==> src/rtl/add_sub_seq.sv <==
// Request sequencer in front of an external 4-bit adder-subtractor: registers the operands
// onto its pins, captures its result one cycle later, and holds it on a valid/ready output.
//
// state    | meaning
// ST_IDLE  | waiting for a request; in_ready high
// ST_DRIVE | operands on a*/b*/cin, adder settling
// ST_HOLD  | result registered; out_valid high until out_ready
module add_sub_seq (
    input  logic       clk,
    input  logic       rst_n,
    input  logic       in_valid,
    output logic       in_ready,
    input  logic [3:0] in_a,
    input  logic [3:0] in_b,
    input  logic       in_sub,
    input  logic       in_acc,
    input  logic       acc_clr,
    output logic       a0,
    output logic       a1,
    output logic       a2,
    output logic       a3,
    output logic       b0,
    output logic       b1,
    output logic       b2,
    output logic       b3,
    output logic       cin,
    input  logic       sum0,
    input  logic       sum1,
    input  logic       sum2,
    input  logic       sum3,
    input  logic       cout,
    output logic       out_valid,
    input  logic       out_ready,
    output logic [3:0] out_sum,
    output logic       out_cout,
    output logic       out_zero,
    output logic       out_borrow,
    output logic       out_ovf,
    output logic [7:0] op_count
);

    typedef enum logic [1:0] {
        ST_IDLE  = 2'd0,
        ST_DRIVE = 2'd1,
        ST_HOLD  = 2'd2
    } state_t;

    state_t     state_q, state_d;
    logic [3:0] opa_q, opa_d;
    logic [3:0] opb_q, opb_d;
    logic       cin_q, cin_d;
    logic [3:0] sum_q, sum_d;
    logic       cout_q, cout_d;
    logic       zero_q, zero_d;
    logic       borrow_q, borrow_d;
    logic       ovf_q, ovf_d;
    logic [3:0] acc_q, acc_d;
    logic [7:0] cnt_q, cnt_d;

    logic       accept;
    logic       capture;
    logic [3:0] sum_in;
    logic       ovf_calc;

    // State register
    always_ff @(posedge clk or negedge rst_n) begin
        if (!rst_n) begin
            state_q <= ST_IDLE;
        end else begin
            state_q <= state_d;
        end
    end

    // Next-state logic
    always_comb begin
        state_d = state_q;
        case (state_q)
            ST_IDLE:  if (in_valid) state_d = ST_DRIVE;
            ST_DRIVE: state_d = ST_HOLD;
            ST_HOLD:  if (out_ready) state_d = ST_IDLE;
            default:  state_d = ST_IDLE;
        endcase
    end

    // FSM outputs and datapath strobes
    always_comb begin
        in_ready  = 1'b0;
        out_valid = 1'b0;
        accept    = 1'b0;
        capture   = 1'b0;
        case (state_q)
            ST_IDLE: begin
                in_ready = 1'b1;
                accept   = in_valid;
            end
            ST_DRIVE: capture   = 1'b1;
            ST_HOLD:  out_valid = 1'b1;
            default: ;
        endcase
    end

    assign sum_in = {sum3, sum2, sum1, sum0};

    // Overflow is judged against the registered drive bits, not the request inputs.
    always_comb begin
        if (cin_q) begin
            ovf_calc = (opa_q[3] != opb_q[3]) && (sum3 != opa_q[3]);
        end else begin
            ovf_calc = (opa_q[3] == opb_q[3]) && (sum3 != opa_q[3]);
        end
    end

    always_comb begin
        opa_d    = opa_q;
        opb_d    = opb_q;
        cin_d    = cin_q;
        sum_d    = sum_q;
        cout_d   = cout_q;
        zero_d   = zero_q;
        borrow_d = borrow_q;
        ovf_d    = ovf_q;
        acc_d    = acc_q;
        cnt_d    = cnt_q;
        if (accept) begin
            opa_d = in_acc ? acc_q : in_a;
            opb_d = in_b;
            cin_d = in_sub;
        end
        if (capture) begin
            sum_d    = sum_in;
            cout_d   = cout;
            zero_d   = (sum_in == 4'd0);
            borrow_d = cin_q & ~cout;
            ovf_d    = ovf_calc;
            acc_d    = sum_in;
            cnt_d    = cnt_q + 8'd1;
        end
        // Clear wins over the capture update; an accept in the same cycle already saw the old acc.
        if (acc_clr) begin
            acc_d = 4'd0;
        end
    end

    always_ff @(posedge clk or negedge rst_n) begin
        if (!rst_n) begin
            opa_q    <= 4'd0;
            opb_q    <= 4'd0;
            cin_q    <= 1'b0;
            sum_q    <= 4'd0;
            cout_q   <= 1'b0;
            zero_q   <= 1'b0;
            borrow_q <= 1'b0;
            ovf_q    <= 1'b0;
            acc_q    <= 4'd0;
            cnt_q    <= 8'd0;
        end else begin
            opa_q    <= opa_d;
            opb_q    <= opb_d;
            cin_q    <= cin_d;
            sum_q    <= sum_d;
            cout_q   <= cout_d;
            zero_q   <= zero_d;
            borrow_q <= borrow_d;
            ovf_q    <= ovf_d;
            acc_q    <= acc_d;
            cnt_q    <= cnt_d;
        end
    end

    assign {a3, a2, a1, a0} = opa_q;
    assign {b3, b2, b1, b0} = opb_q;
    assign cin        = cin_q;
    assign out_sum    = sum_q;
    assign out_cout   = cout_q;
    assign out_zero   = zero_q;
    assign out_borrow = borrow_q;
    assign out_ovf    = ovf_q;
    assign op_count   = cnt_q;

endmodule

==> config.mk <==
export PLATFORM = ihp-sg13g2
export DESIGN_NAME = add_sub_seq
export DESIGN_NICKNAME = d
export VERILOG_FILES = /design/src/rtl/add_sub_seq.sv
export SDC_FILE = /design/constraint.sdc
export NUM_CORES = 1
export LEC_CHECK = 0
export ABC_AREA = 1
export BUFFER_PORTS_ARGS = -buffer_cell sg13g2_buf_4
export CAP_MARGIN = 25
export CORE_MARGIN = 20
export CORE_UTILIZATION = 45
export CTS_CLUSTER_SIZE = 6
export DETAILED_ROUTE_END_ITERATION = 10
export PLACE_DENSITY = 0.76
export SLEW_MARGIN = 10
export SYNTH_ARGS = -nofsm -noshare
export SYNTH_HDL_FRONTEND = slang
export SYNTH_SLANG_ARGS = --single-unit
==> constraint.sdc <==
create_clock -name clk -period 0.85 [get_ports clk]
set_input_delay 0.2125 -clock clk [delete_from_list [all_inputs] [get_ports clk]]
set_output_delay 0.2125 -clock clk [all_outputs]
set_load 0.02 [all_outputs]
==> impl_metrics.py, run 1 <==
metrics = {
    "floorplan": {
        "die_area_um2": 12610,
        "core_um2": 4899,
        "num_rows": 18,
        "taps": 0,
        "num_io_pins": 47,
        "die_x_um": 112.3,
        "fp.dieH_um": 112.3,
        "start_util_pct": 48.00,
    },
    "critical_path": {
        "slowest_delay_ps": 210,
        "crit_chain": "inv_4, nor2_2, buf_8",
        "arrival_ps": 650,
        "rrSetupSlack_ps": 10,
        "r2r-start": "state_q[1]",
        "cpLargestDelayFamily": "flip-flops",
        "cp-startpoint": "state_q[1]",
        "slowest_stage": "dfrbpq_2",
        "path_class": "reg -> out",
        "path_buf_inv": 2,
        "worstSetupEndpointType": "output pin",
        "required_ps": 640,
        "crit_path_max_fanout": 2,
        "cp-start-kind": "register",
    },
    "synthesis": {
        "yosysTopAreaCellShare_pct": 64.58,
        "synth_seq_cells": 31,
        "syn_inst": 115,
        "synth_top_area_cell": "dfrbpq_1",
        "yosysWarningCount": 1,
        "syn_nets": 135,
        "synth_area_um2": 2351,
        "netlist_top_cells_count": "dfrbpq_1 (31), inv_1 (12), nor2_1 (11)",
        "synth_ff_type": "dfrbpq_1",
        "synthTopCellsByArea": "dfrbpq_1 (65%), mux2_1 (6.9%), nor2_1 (3.4%)",
        "yosys.cell_count.top_type": "dfrbpq_1",
        "yosysSeqAreaShare_pct": 64.58,
        "ys_types": 21,
        "syn_avg_cell_area_um2": 20.45,
    },
    "sta": {
        "max_slew.worst_pin.slew_ps": 158.3,
        "layout_setup_ws_ps": -9.204,
        "finalSetupTns_ps": -9.204,
        "grt_setup_unrepaired": "true",
        "max_slew_margin_pct": 93.69,
        "maxSlewViolCount": 0,
        "finalCritPeriodShare_pct": 101.1,
        "fmax_mhz": 1164,
        "period_needed_ps": 859.2,
        "finalHoldViolCount": 0,
        "drv_fanout": 0,
        "setup_viol": 1,
        "skew_ps": 3.905,
    },
    "worst_hold_path": {
        "hold_path.startpoint": "sum3",
        "worstHoldPathType": "in -> reg",
    },
    "cts": {
        "clkTransAtPathRegs_ps": 40,
        "cts_tree": "built",
        "clock_latency_ps": 210,
        "cts.sinks": 31,
        "clockBufferDepth": 2,
        "numCtsBuffers": 9,
        "htree_levels": 3,
        "cts-root-buf": "buf_4",
    },
    "final_layout": {
        "final_cell_area_um2": 3357,
        "area_growth_pct": 42.75,
        "antennaDiodeCount": 0,
        "final_core_util_pct": 68.52,
        "fin_nets": 206,
        "drive_above_1_share_pct": 38.74,
        "fillCellCount": 241,
    },
    "outcome": {
        "status": "finished, violations left",
        "failed_checks": "setup timing",
    },
    "power": {
        "seqPwrFrac_pct": 53.1,
        "internal-power_w": 0.004229,
        "p_comb_share_pct": 32.6,
        "clockPowerShare_pct": 14.4,
        "power.leakage_nw": 121.0,
        "powerDensity_nw_per_um2": 1705,
        "sw_frac_of_total_pct": 26.09,
        "vdd_drop_max_mv": 14.00,
        "switchingPower_w": 0.001493,
    },
    "grt": {
        "grt_use_total_pct": 5.572,
        "grt-ovfl-total": 0,
        "grt_pass1_vias": 1127,
        "grt_pass1_wl_um": 7502,
        "grt_max_degree": 9,
        "grt_antenna_before_repair": 0,
    },
    "detailed_routing": {
        "drt-pass1-iter-count": 4,
        "drc": 0,
        "via_per_inst": 5.366,
        "routed_wl_um": 4689,
        "postRouteAntennaNets": 0,
        "wl_per_cell_um": 24.55,
        "first_iter_violations": 47,
        "vias": 1025,
    },
    "placement": {
        "place_area_um2": 3119,
        "pre_cts_ws_ps": -3.109,
        "post-dp-hpwl_um": 3811,
        "io_buffers": 46,
        "gp_congestion": 0.5169,
    },
    "flow_run": {
        "drv_cap": 0,
    },
}
[routing by layer]
layer	routed length, µm	share of wire, %	GRT usage [%]
Metal4	31	0.66	0
Metal2	2478	53	13.89
Metal3	2178	46	9.031
Metal5	0	0	0
[flip-flops by register name, indices dropped and copies added (netlist names)]
| register | cells |
|---|---|
| out_zero | 1 |
| cin | 1 |
| state_q | 2 |
| out_sum | 4 |
| out_borrow | 1 |
| out_ovf | 1 |
| opa_q | 4 |
| op_count | 8 |
| out_cout | 1 |
| opb_q | 4 |
| acc_q | 4 |
[metrics by stage]
stage / hold slack, ps / instances / power [W]
after global routing: 171.3 / 191 / 0.005992
final: 181.3 / 191 / 0.005723
after detailed placement: 290.1 / 173 / 0.004844
after floorplan: 278.6 / 115 / 0.003853
after CTS: 179.6 / 190 / 0.005735
after global placement: 275.1 / 173 / 0.004789
[power groups by stage]
| stage | Combinational [W] | Sequential [W] | Clock [W] |
|---|---|---|---|
| 2_1_floorplan | 0.000585 | 0.00327 | 0 |
| 3_3_place_gp | 0.00176 | 0.00303 | 0 |
| 3_5_place_dp | 0.00180 | 0.00305 | 0 |
| 4_1_cts | 0.00187 | 0.00304 | 0.000832 |
| 5_1_grt | 0.00201 | 0.00309 | 0.000893 |
| 6_report | 0.00186 | 0.00304 | 0.000822 |
[cell usage in the layout, fill, tap and decap left out, drive strengths merged]
master and n:
buf 76, dfrbpq 31, inv 15, nor2 11
mux2 9, nand2 9, o21ai 8, nand3 7
a21oi 5, xnor2 5, a21o 4, xor2 2
nand4 2, nor2b 2, nor3 2, nand2b 1
nor4 1, a22oi 1
[cell type report]
class,instances,area (µm²),share of cell area [%]
repair buffers,61,805.6,24.00
clock inverters,1,5.443,0.1622
clock buffers,15,174.2,5.189
flip-flops and latches,31,1526,45.46
multi-input cells,69,756.6,22.54
inverters,14,88.91,2.649
[worst paths after layout]
check / end / depth (start not counted)
setup / recovery: out_valid / 3
hold / removal: acc_q[3] / 3
setup reg to reg: op_count[5] / 5
hold reg to reg: op_count[6] / 1
max in group asynchronous: op_count[1] / 2
min in group asynchronous: opa_q[2] / 1
[worst min-delay path: stages]
cell	delay, ps
buf_4	60
nand3_1	40
o21ai_1	40
[repair_timing]
item	in CTS	in global routing
setup buffers	1	1
pin swaps	1	5
resized for setup	5	7
endpoints found under the setup margin	9	16
hold buffers	0	0
[logic make-up after synthesis]
group / Yosys count / share of synthesized area (%)
AO/OA/AOI/OAI: 18 / 7.637
XOR/XNOR: 7 / 4.321
buffers and inverters: 15 / 3.704
flip-flops: 31 / 64.58
multiplexers: 9 / 6.945
AND/OR/NAND/NOR: 35 / 12.81
Note: power is estimated with default switching activity, not from simulation.
==> run 2: changes to the inputs <==
--- a/config.mk
+++ b/config.mk
@@ -13,6 +13,7 @@
 export CTS_CLUSTER_SIZE = 6
 export DETAILED_ROUTE_END_ITERATION = 10
 export PLACE_DENSITY = 0.76
+export RECOVER_POWER = 50
 export SLEW_MARGIN = 10
 export SYNTH_ARGS = -nofsm -noshare
 export SYNTH_HDL_FRONTEND = slang
==> impl_metrics.py, run 2 (synthesis gave the netlist of run 1 again) <==
metrics = {
    "cts": {
        "cts.sinks": 31,
        "cts-root-buf": "buf_4",
        "htree_levels": 3,
        "clockBufferDepth": 2,
        "clkTransAtPathRegs_ps": 40,
        "cts_hold_buffers": 0,
        "numCtsBuffers": 9,
        "clock_latency_ps": 210,
        "cts_tree": "built",
    },
    "sta": {
        "skew_ps": 3.905,
        "max_slew_margin_pct": 90.90,
        "grt_setup_unrepaired": "true",
        "maxSlewViolCount": 0,
        "layout_setup_ws_ps": -9.434,
        "fmax_mhz": 1164,
        "period_needed_ps": 859.4,
        "finalCritPeriodShare_pct": 101.1,
        "setup_viol": 1,
        "finalSetupTns_ps": -9.434,
        "drv_fanout": 0,
        "max_slew.worst_pin.slew_ps": 228.1,
        "finalHoldViolCount": 0,
    },
    "final_layout": {
        "final_cells": 191,
        "final_common_cell": "buf_4",
        "fin_nets": 206,
        "drive_above_1_share_pct": 37.17,
        "fillCellCount": 241,
        "multiInputGateArea_um2": 756.6,
        "largest_register_ff_count": 8,
        "final_core_util_pct": 68.30,
        "seqCellArea_um2": 1526,
        "antennaDiodeCount": 0,
        "area_growth_pct": 42.28,
        "layout.cells.most_common_list": "buf_4 (52), dfrbpq_1 (27), buf_1 (18), inv_1 (12)",
    },
    "detailed_routing": {
        "via_per_inst": 5.387,
        "postRouteAntennaNets": 0,
        "wl_per_cell_um": 24.57,
        "drc": 0,
        "vias": 1029,
        "routed_wl_um": 4692,
        "first_iter_violations": 46,
        "drt-pass1-iter-count": 4,
    },
    "critical_path": {
        "arrival_ps": 650,
        "crit_path_max_fanout": 2,
        "worstSetupEndpointType": "output pin",
        "cp-start-kind": "register",
        "required_ps": 640,
        "path_class": "reg -> out",
    },
    "floorplan": {
        "core_um2": 4899,
        "num_rows": 18,
        "start_util_pct": 48.00,
        "die_area_um2": 12610,
        "num_io_pins": 47,
        "taps": 0,
        "die_x_um": 112.3,
        "fp.dieH_um": 112.3,
    },
    "power": {
        "vdd_drop_max_mv": 14.01,
        "seqPwrFrac_pct": 53.1,
        "switchingPower_w": 0.001496,
        "p_comb_share_pct": 32.5,
        "power.leakage_nw": 121.4,
        "sw_frac_of_total_pct": 26.14,
        "power.total_w": 0.005722,
        "clockPowerShare_pct": 14.4,
        "internal-power_w": 0.004226,
        "powerDensity_nw_per_um2": 1710,
    },
    "grt": {
        "grt_pass1_vias": 1127,
        "grt-ovfl-total": 0,
        "grt_use_total_pct": 5.572,
        "grt_max_degree": 9,
        "grt_antenna_before_repair": 0,
        "grt_pass1_wl_um": 7502,
    },
    "flow_run": {
        "drv_cap": 0,
    },
    "placement": {
        "post-dp-hpwl_um": 3811,
        "io_buffers": 46,
        "pre_cts_ws_ps": -3.109,
        "dp.cells": 173,
        "gp_congestion": 0.5169,
    },
    "outcome": {
        "status": "finished, violations left",
        "failed_checks": "setup timing",
    },
    "worst_hold_path": {
        "worstHoldPathType": "in -> reg",
    },
}
[run 2: cell types whose count changed in the layout (fill, tap and decap cells not counted)]
| cell | delta |
|---|---|
| buf_1 | +3 |
| buf_2 | -2 |
| buf_4 | -1 |
[run 2: critical path, cell delays in order (launching register included)]
cell and delay [ps]:
dfrbpq_2 210, inv_4 30, nor2_2 90, buf_8 100
[run 2: timing repair]
action,4_1_cts,5_1_grt
hold endpoints to repair,0,0
pin swaps,1,5
setup endpoints to repair,9,16
setup buffers,1,1
gates resized for setup,5,7
[run 2: final cells by class]
cell class / count / share of cell area, %
flip-flops and latches: 31 / 45.61
repair buffers: 61 / 23.75
multi-input cells: 69 / 22.61
clock buffers: 15 / 5.206
inverters: 14 / 2.657
clock inverters: 1 / 0.1627
[run 2: worst paths after layout]
check,start,slack (ps),depth (start not counted),endpoint
setup / recovery,state_q[1],-9,3,out_valid
hold / removal,sum3,180,3,acc_q[3]
setup reg to reg,state_q[1],10,5,op_count[5]
hold reg to reg,op_count[6],300,1,op_count[6]
max in group asynchronous,rst_n,240,2,opa_q[3]
min in group asynchronous,rst_n,320,1,opa_q[2]
[run 2: layer usage]
metal | global-route usage, % | vias to the layer above | routed length, µm
Metal1 | - | 558 | -
Metal2 | 13.89 | 461 | 2491
Metal3 | 9.031 | 10 | 2164
Metal4 | 0 | 0 | 36
Metal5 | 0 | - | 0
[run 2: metrics by stage]
step / instance area (µm²) / hold slack [ps]
3_3_place_gp: 3119 / 275.1
2_1_floorplan: 2357 / 278.6
5_1_grt: 3346 / 171.3
4_1_cts: 3331 / 179.6
3_5_place_dp: 3119 / 290.1
6_report: 3346 / 180.8
[run 2: power by group through the flow]
stage | logic (W) | clock network [W] | registers (W)
4_1_cts | 0.00187 | 0.000832 | 0.00304
6_report | 0.00186 | 0.000823 | 0.00304
5_1_grt | 0.00201 | 0.000893 | 0.00309
3_3_place_gp | 0.00176 | 0 | 0.00303
2_1_floorplan | 0.000585 | 0 | 0.00327
3_5_place_dp | 0.00180 | 0 | 0.00305
==> run 3: changes to the inputs <==
--- a/config.mk
+++ b/config.mk
@@ -10,6 +10,7 @@
 export CAP_MARGIN = 25
 export CORE_MARGIN = 20
 export CORE_UTILIZATION = 45
+export CTS_BUF_LIST = sg13g2_buf_4 sg13g2_buf_8
 export CTS_CLUSTER_SIZE = 6
 export DETAILED_ROUTE_END_ITERATION = 10
 export PLACE_DENSITY = 0.76
==> impl_metrics.py, run 3 (synthesis gave the netlist of run 1 again) <==
metrics = {
    "worst_hold_path": {
        "min_to": "acc_q[3]",
        "whs_path_depth": 3,
        "worstHoldPathType": "in -> reg",
        "hold_path.startpoint": "sum3",
    },
    "critical_path": {
        "worstSetupEndpointType": "output pin",
        "slowest_delay_ps": 210,
        "crit_chain": "inv_4, nor2_2, buf_8",
        "path_buf_inv": 2,
        "rrSetupSlack_ps": 10,
        "cp-start-kind": "register",
        "cpLargestDelayFamily": "flip-flops",
        "crit_path_max_fanout": 2,
        "r2r_end": "op_count[7]",
        "arrival_ps": 650,
        "required_ps": 640,
        "path_class": "reg -> out",
        "r2r-start": "state_q[1]",
        "slowest_stage": "dfrbpq_2",
        "ff2ff_path_depth": 5,
    },
    "final_layout": {
        "final_common_cell": "buf_4",
        "fillCellCount": 237,
        "fin_nets": 206,
        "area_growth_pct": 41.74,
        "final_cells": 191,
        "layout.cells.most_common_list": "buf_4 (52), dfrbpq_1 (28), inv_1 (18), buf_1 (12)",
        "largest_register_ff_count": 8,
        "antennaDiodeCount": 0,
        "drive_above_1_share_pct": 36.65,
    },
    "detailed_routing": {
        "drc": 0,
        "metal2Wirelength_um": 2437,
        "drt-pass1-iter-count": 4,
        "vias": 1031,
        "first_iter_violations": 45,
        "dr_wl_metal3_um": 2177,
        "wl_per_cell_um": 24.30,
        "via_per_inst": 5.398,
        "routed_wl_um": 4641,
        "wl_metal4_um": 26,
        "postRouteAntennaNets": 0,
    },
    "cts": {
        "numCtsBuffers": 9,
        "clock_latency_ps": 210,
        "clockBufferDepth": 2,
        "cts_tree": "built",
        "cts-root-buf": "buf_4",
        "cts_hold_buffers": 0,
        "cts.sinks": 31,
        "htree_levels": 3,
        "clkTransAtPathRegs_ps": 40,
    },
    "sta": {
        "maxSlewViolCount": 0,
        "finalSetupTns_ps": -7.855,
        "period_needed_ps": 857.9,
        "fmax_mhz": 1166,
        "finalHoldViolCount": 0,
        "drv_fanout": 0,
        "layout_setup_ws_ps": -7.855,
        "grt_setup_unrepaired": "true",
        "setup_viol": 1,
        "max_slew_margin_pct": 91.08,
        "max_slew.worst_pin.slew_ps": 223.6,
        "finalCritPeriodShare_pct": 100.9,
        "skew_ps": 4.058,
    },
    "floorplan": {
        "die_x_um": 112.3,
        "die_area_um2": 12610,
        "taps": 0,
        "start_util_pct": 48.00,
        "num_io_pins": 47,
        "num_rows": 18,
        "fp.dieH_um": 112.3,
        "core_um2": 4899,
    },
    "grt": {
        "grt_max_degree": 9,
        "grt_pass1_wl_um": 7480,
        "grt-ovfl-total": 0,
        "grt_antenna_before_repair": 0,
        "grt_use_total_pct": 5.539,
        "grt_pass1_vias": 1131,
    },
    "placement": {
        "gp_congestion": 0.5169,
        "io_buffers": 46,
        "dp.cells": 173,
        "post-dp-hpwl_um": 3811,
    },
    "power": {
        "powerDensity_nw_per_um2": 1696,
        "vdd_drop_max_mv": 14.54,
        "power.leakage_nw": 123.0,
    },
    "flow_run": {
        "drv_cap": 0,
    },
    "outcome": {
        "status": "finished, violations left",
        "failed_checks": "setup timing",
    },
}
==> run 3: changes by cell type in the layout (fill, tap and decap cells not counted) <==
cell      delta
dfrbpq_2     -1
inv_1        +6
dfrbpq_1     +1
buf_1        -6
==> run 3: repair_timing <==
item	in CTS	in global routing
setup buffers	2	0
gates resized for setup	7	4
pin swaps	2	1
setup endpoints to repair	8	13
==> run 3: how the worst max path moves through the flow <==
stage	end	slack (ps)	depth (start not counted)	start
3_5_place_dp	op_count[7]	-3	5	state_q[1]
6_report	out_valid	-8	3	state_q[1]
2_1_floorplan	op_count[6]	2	4	op_count[1]
5_1_grt	op_count[5]	-50	5	state_q[1]
4_1_cts	out_valid	-20	3	state_q[1]
3_3_place_gp	out_zero	20	4	state_q[0]
==> run 3: metrics by stage <==
| stage | setup WS (ps) | utilization, % | hold slack (ps) | power (W) | cell area (µm²) |
|---|---|---|---|---|---|
| final | -7.855 | 68.04 | 177.4 | 0.005653 | 3333 |
| after global routing | -53.60 | 68.04 | 169.6 | 0.005932 | 3333 |
| after CTS | -20.70 | 68.04 | 173.5 | 0.005706 | 3333 |
| after detailed placement | -3.109 | 63.67 | 290.1 | 0.004844 | 3119 |
| after global placement | 17.37 | 63.67 | 275.1 | 0.004789 | 3119 |
| after floorplan | 2.177 | - | 278.6 | 0.003853 | 2357 |
==> run 3: per-layer routing <==
metal | GRT usage (%) | vias to the layer above | part of all wire [%]
Metal5 | 0 | - | 0
Metal4 | 0 | 0 | 0.56
Metal3 | 9.031 | 6 | 47
Metal2 | 13.73 | 465 | 53
Metal1 | - | 560 | -
==> run 3: final cells by class <==
type / instances / area [µm²] / area share (%)
Clock inverter: 7 / 38.10 / 1.143
Timing Repair Buffer: 61 / 794.7 / 23.84
Inverter: 14 / 88.91 / 2.667
Multi-Input combinational cell: 69 / 756.6 / 22.70
Sequential cell: 31 / 1524 / 45.73
Clock buffer: 9 / 130.6 / 3.919
==> run 3: where the power goes <==
part	internal [W]	total [W]	switching, W
sequential	0.00277	0.00303	0.000263
clock	0.000411	0.000763	0.000352
combinational	0.000982	0.00186	0.000875
==> run 3: worst register-to-register path, stage by stage (launching register included) <==
cell	delay, ps
dfrbpq_2	200
inv_4	30
nand2_2	60
nor3_2	160
nand4_1	140
xnor2_1	130
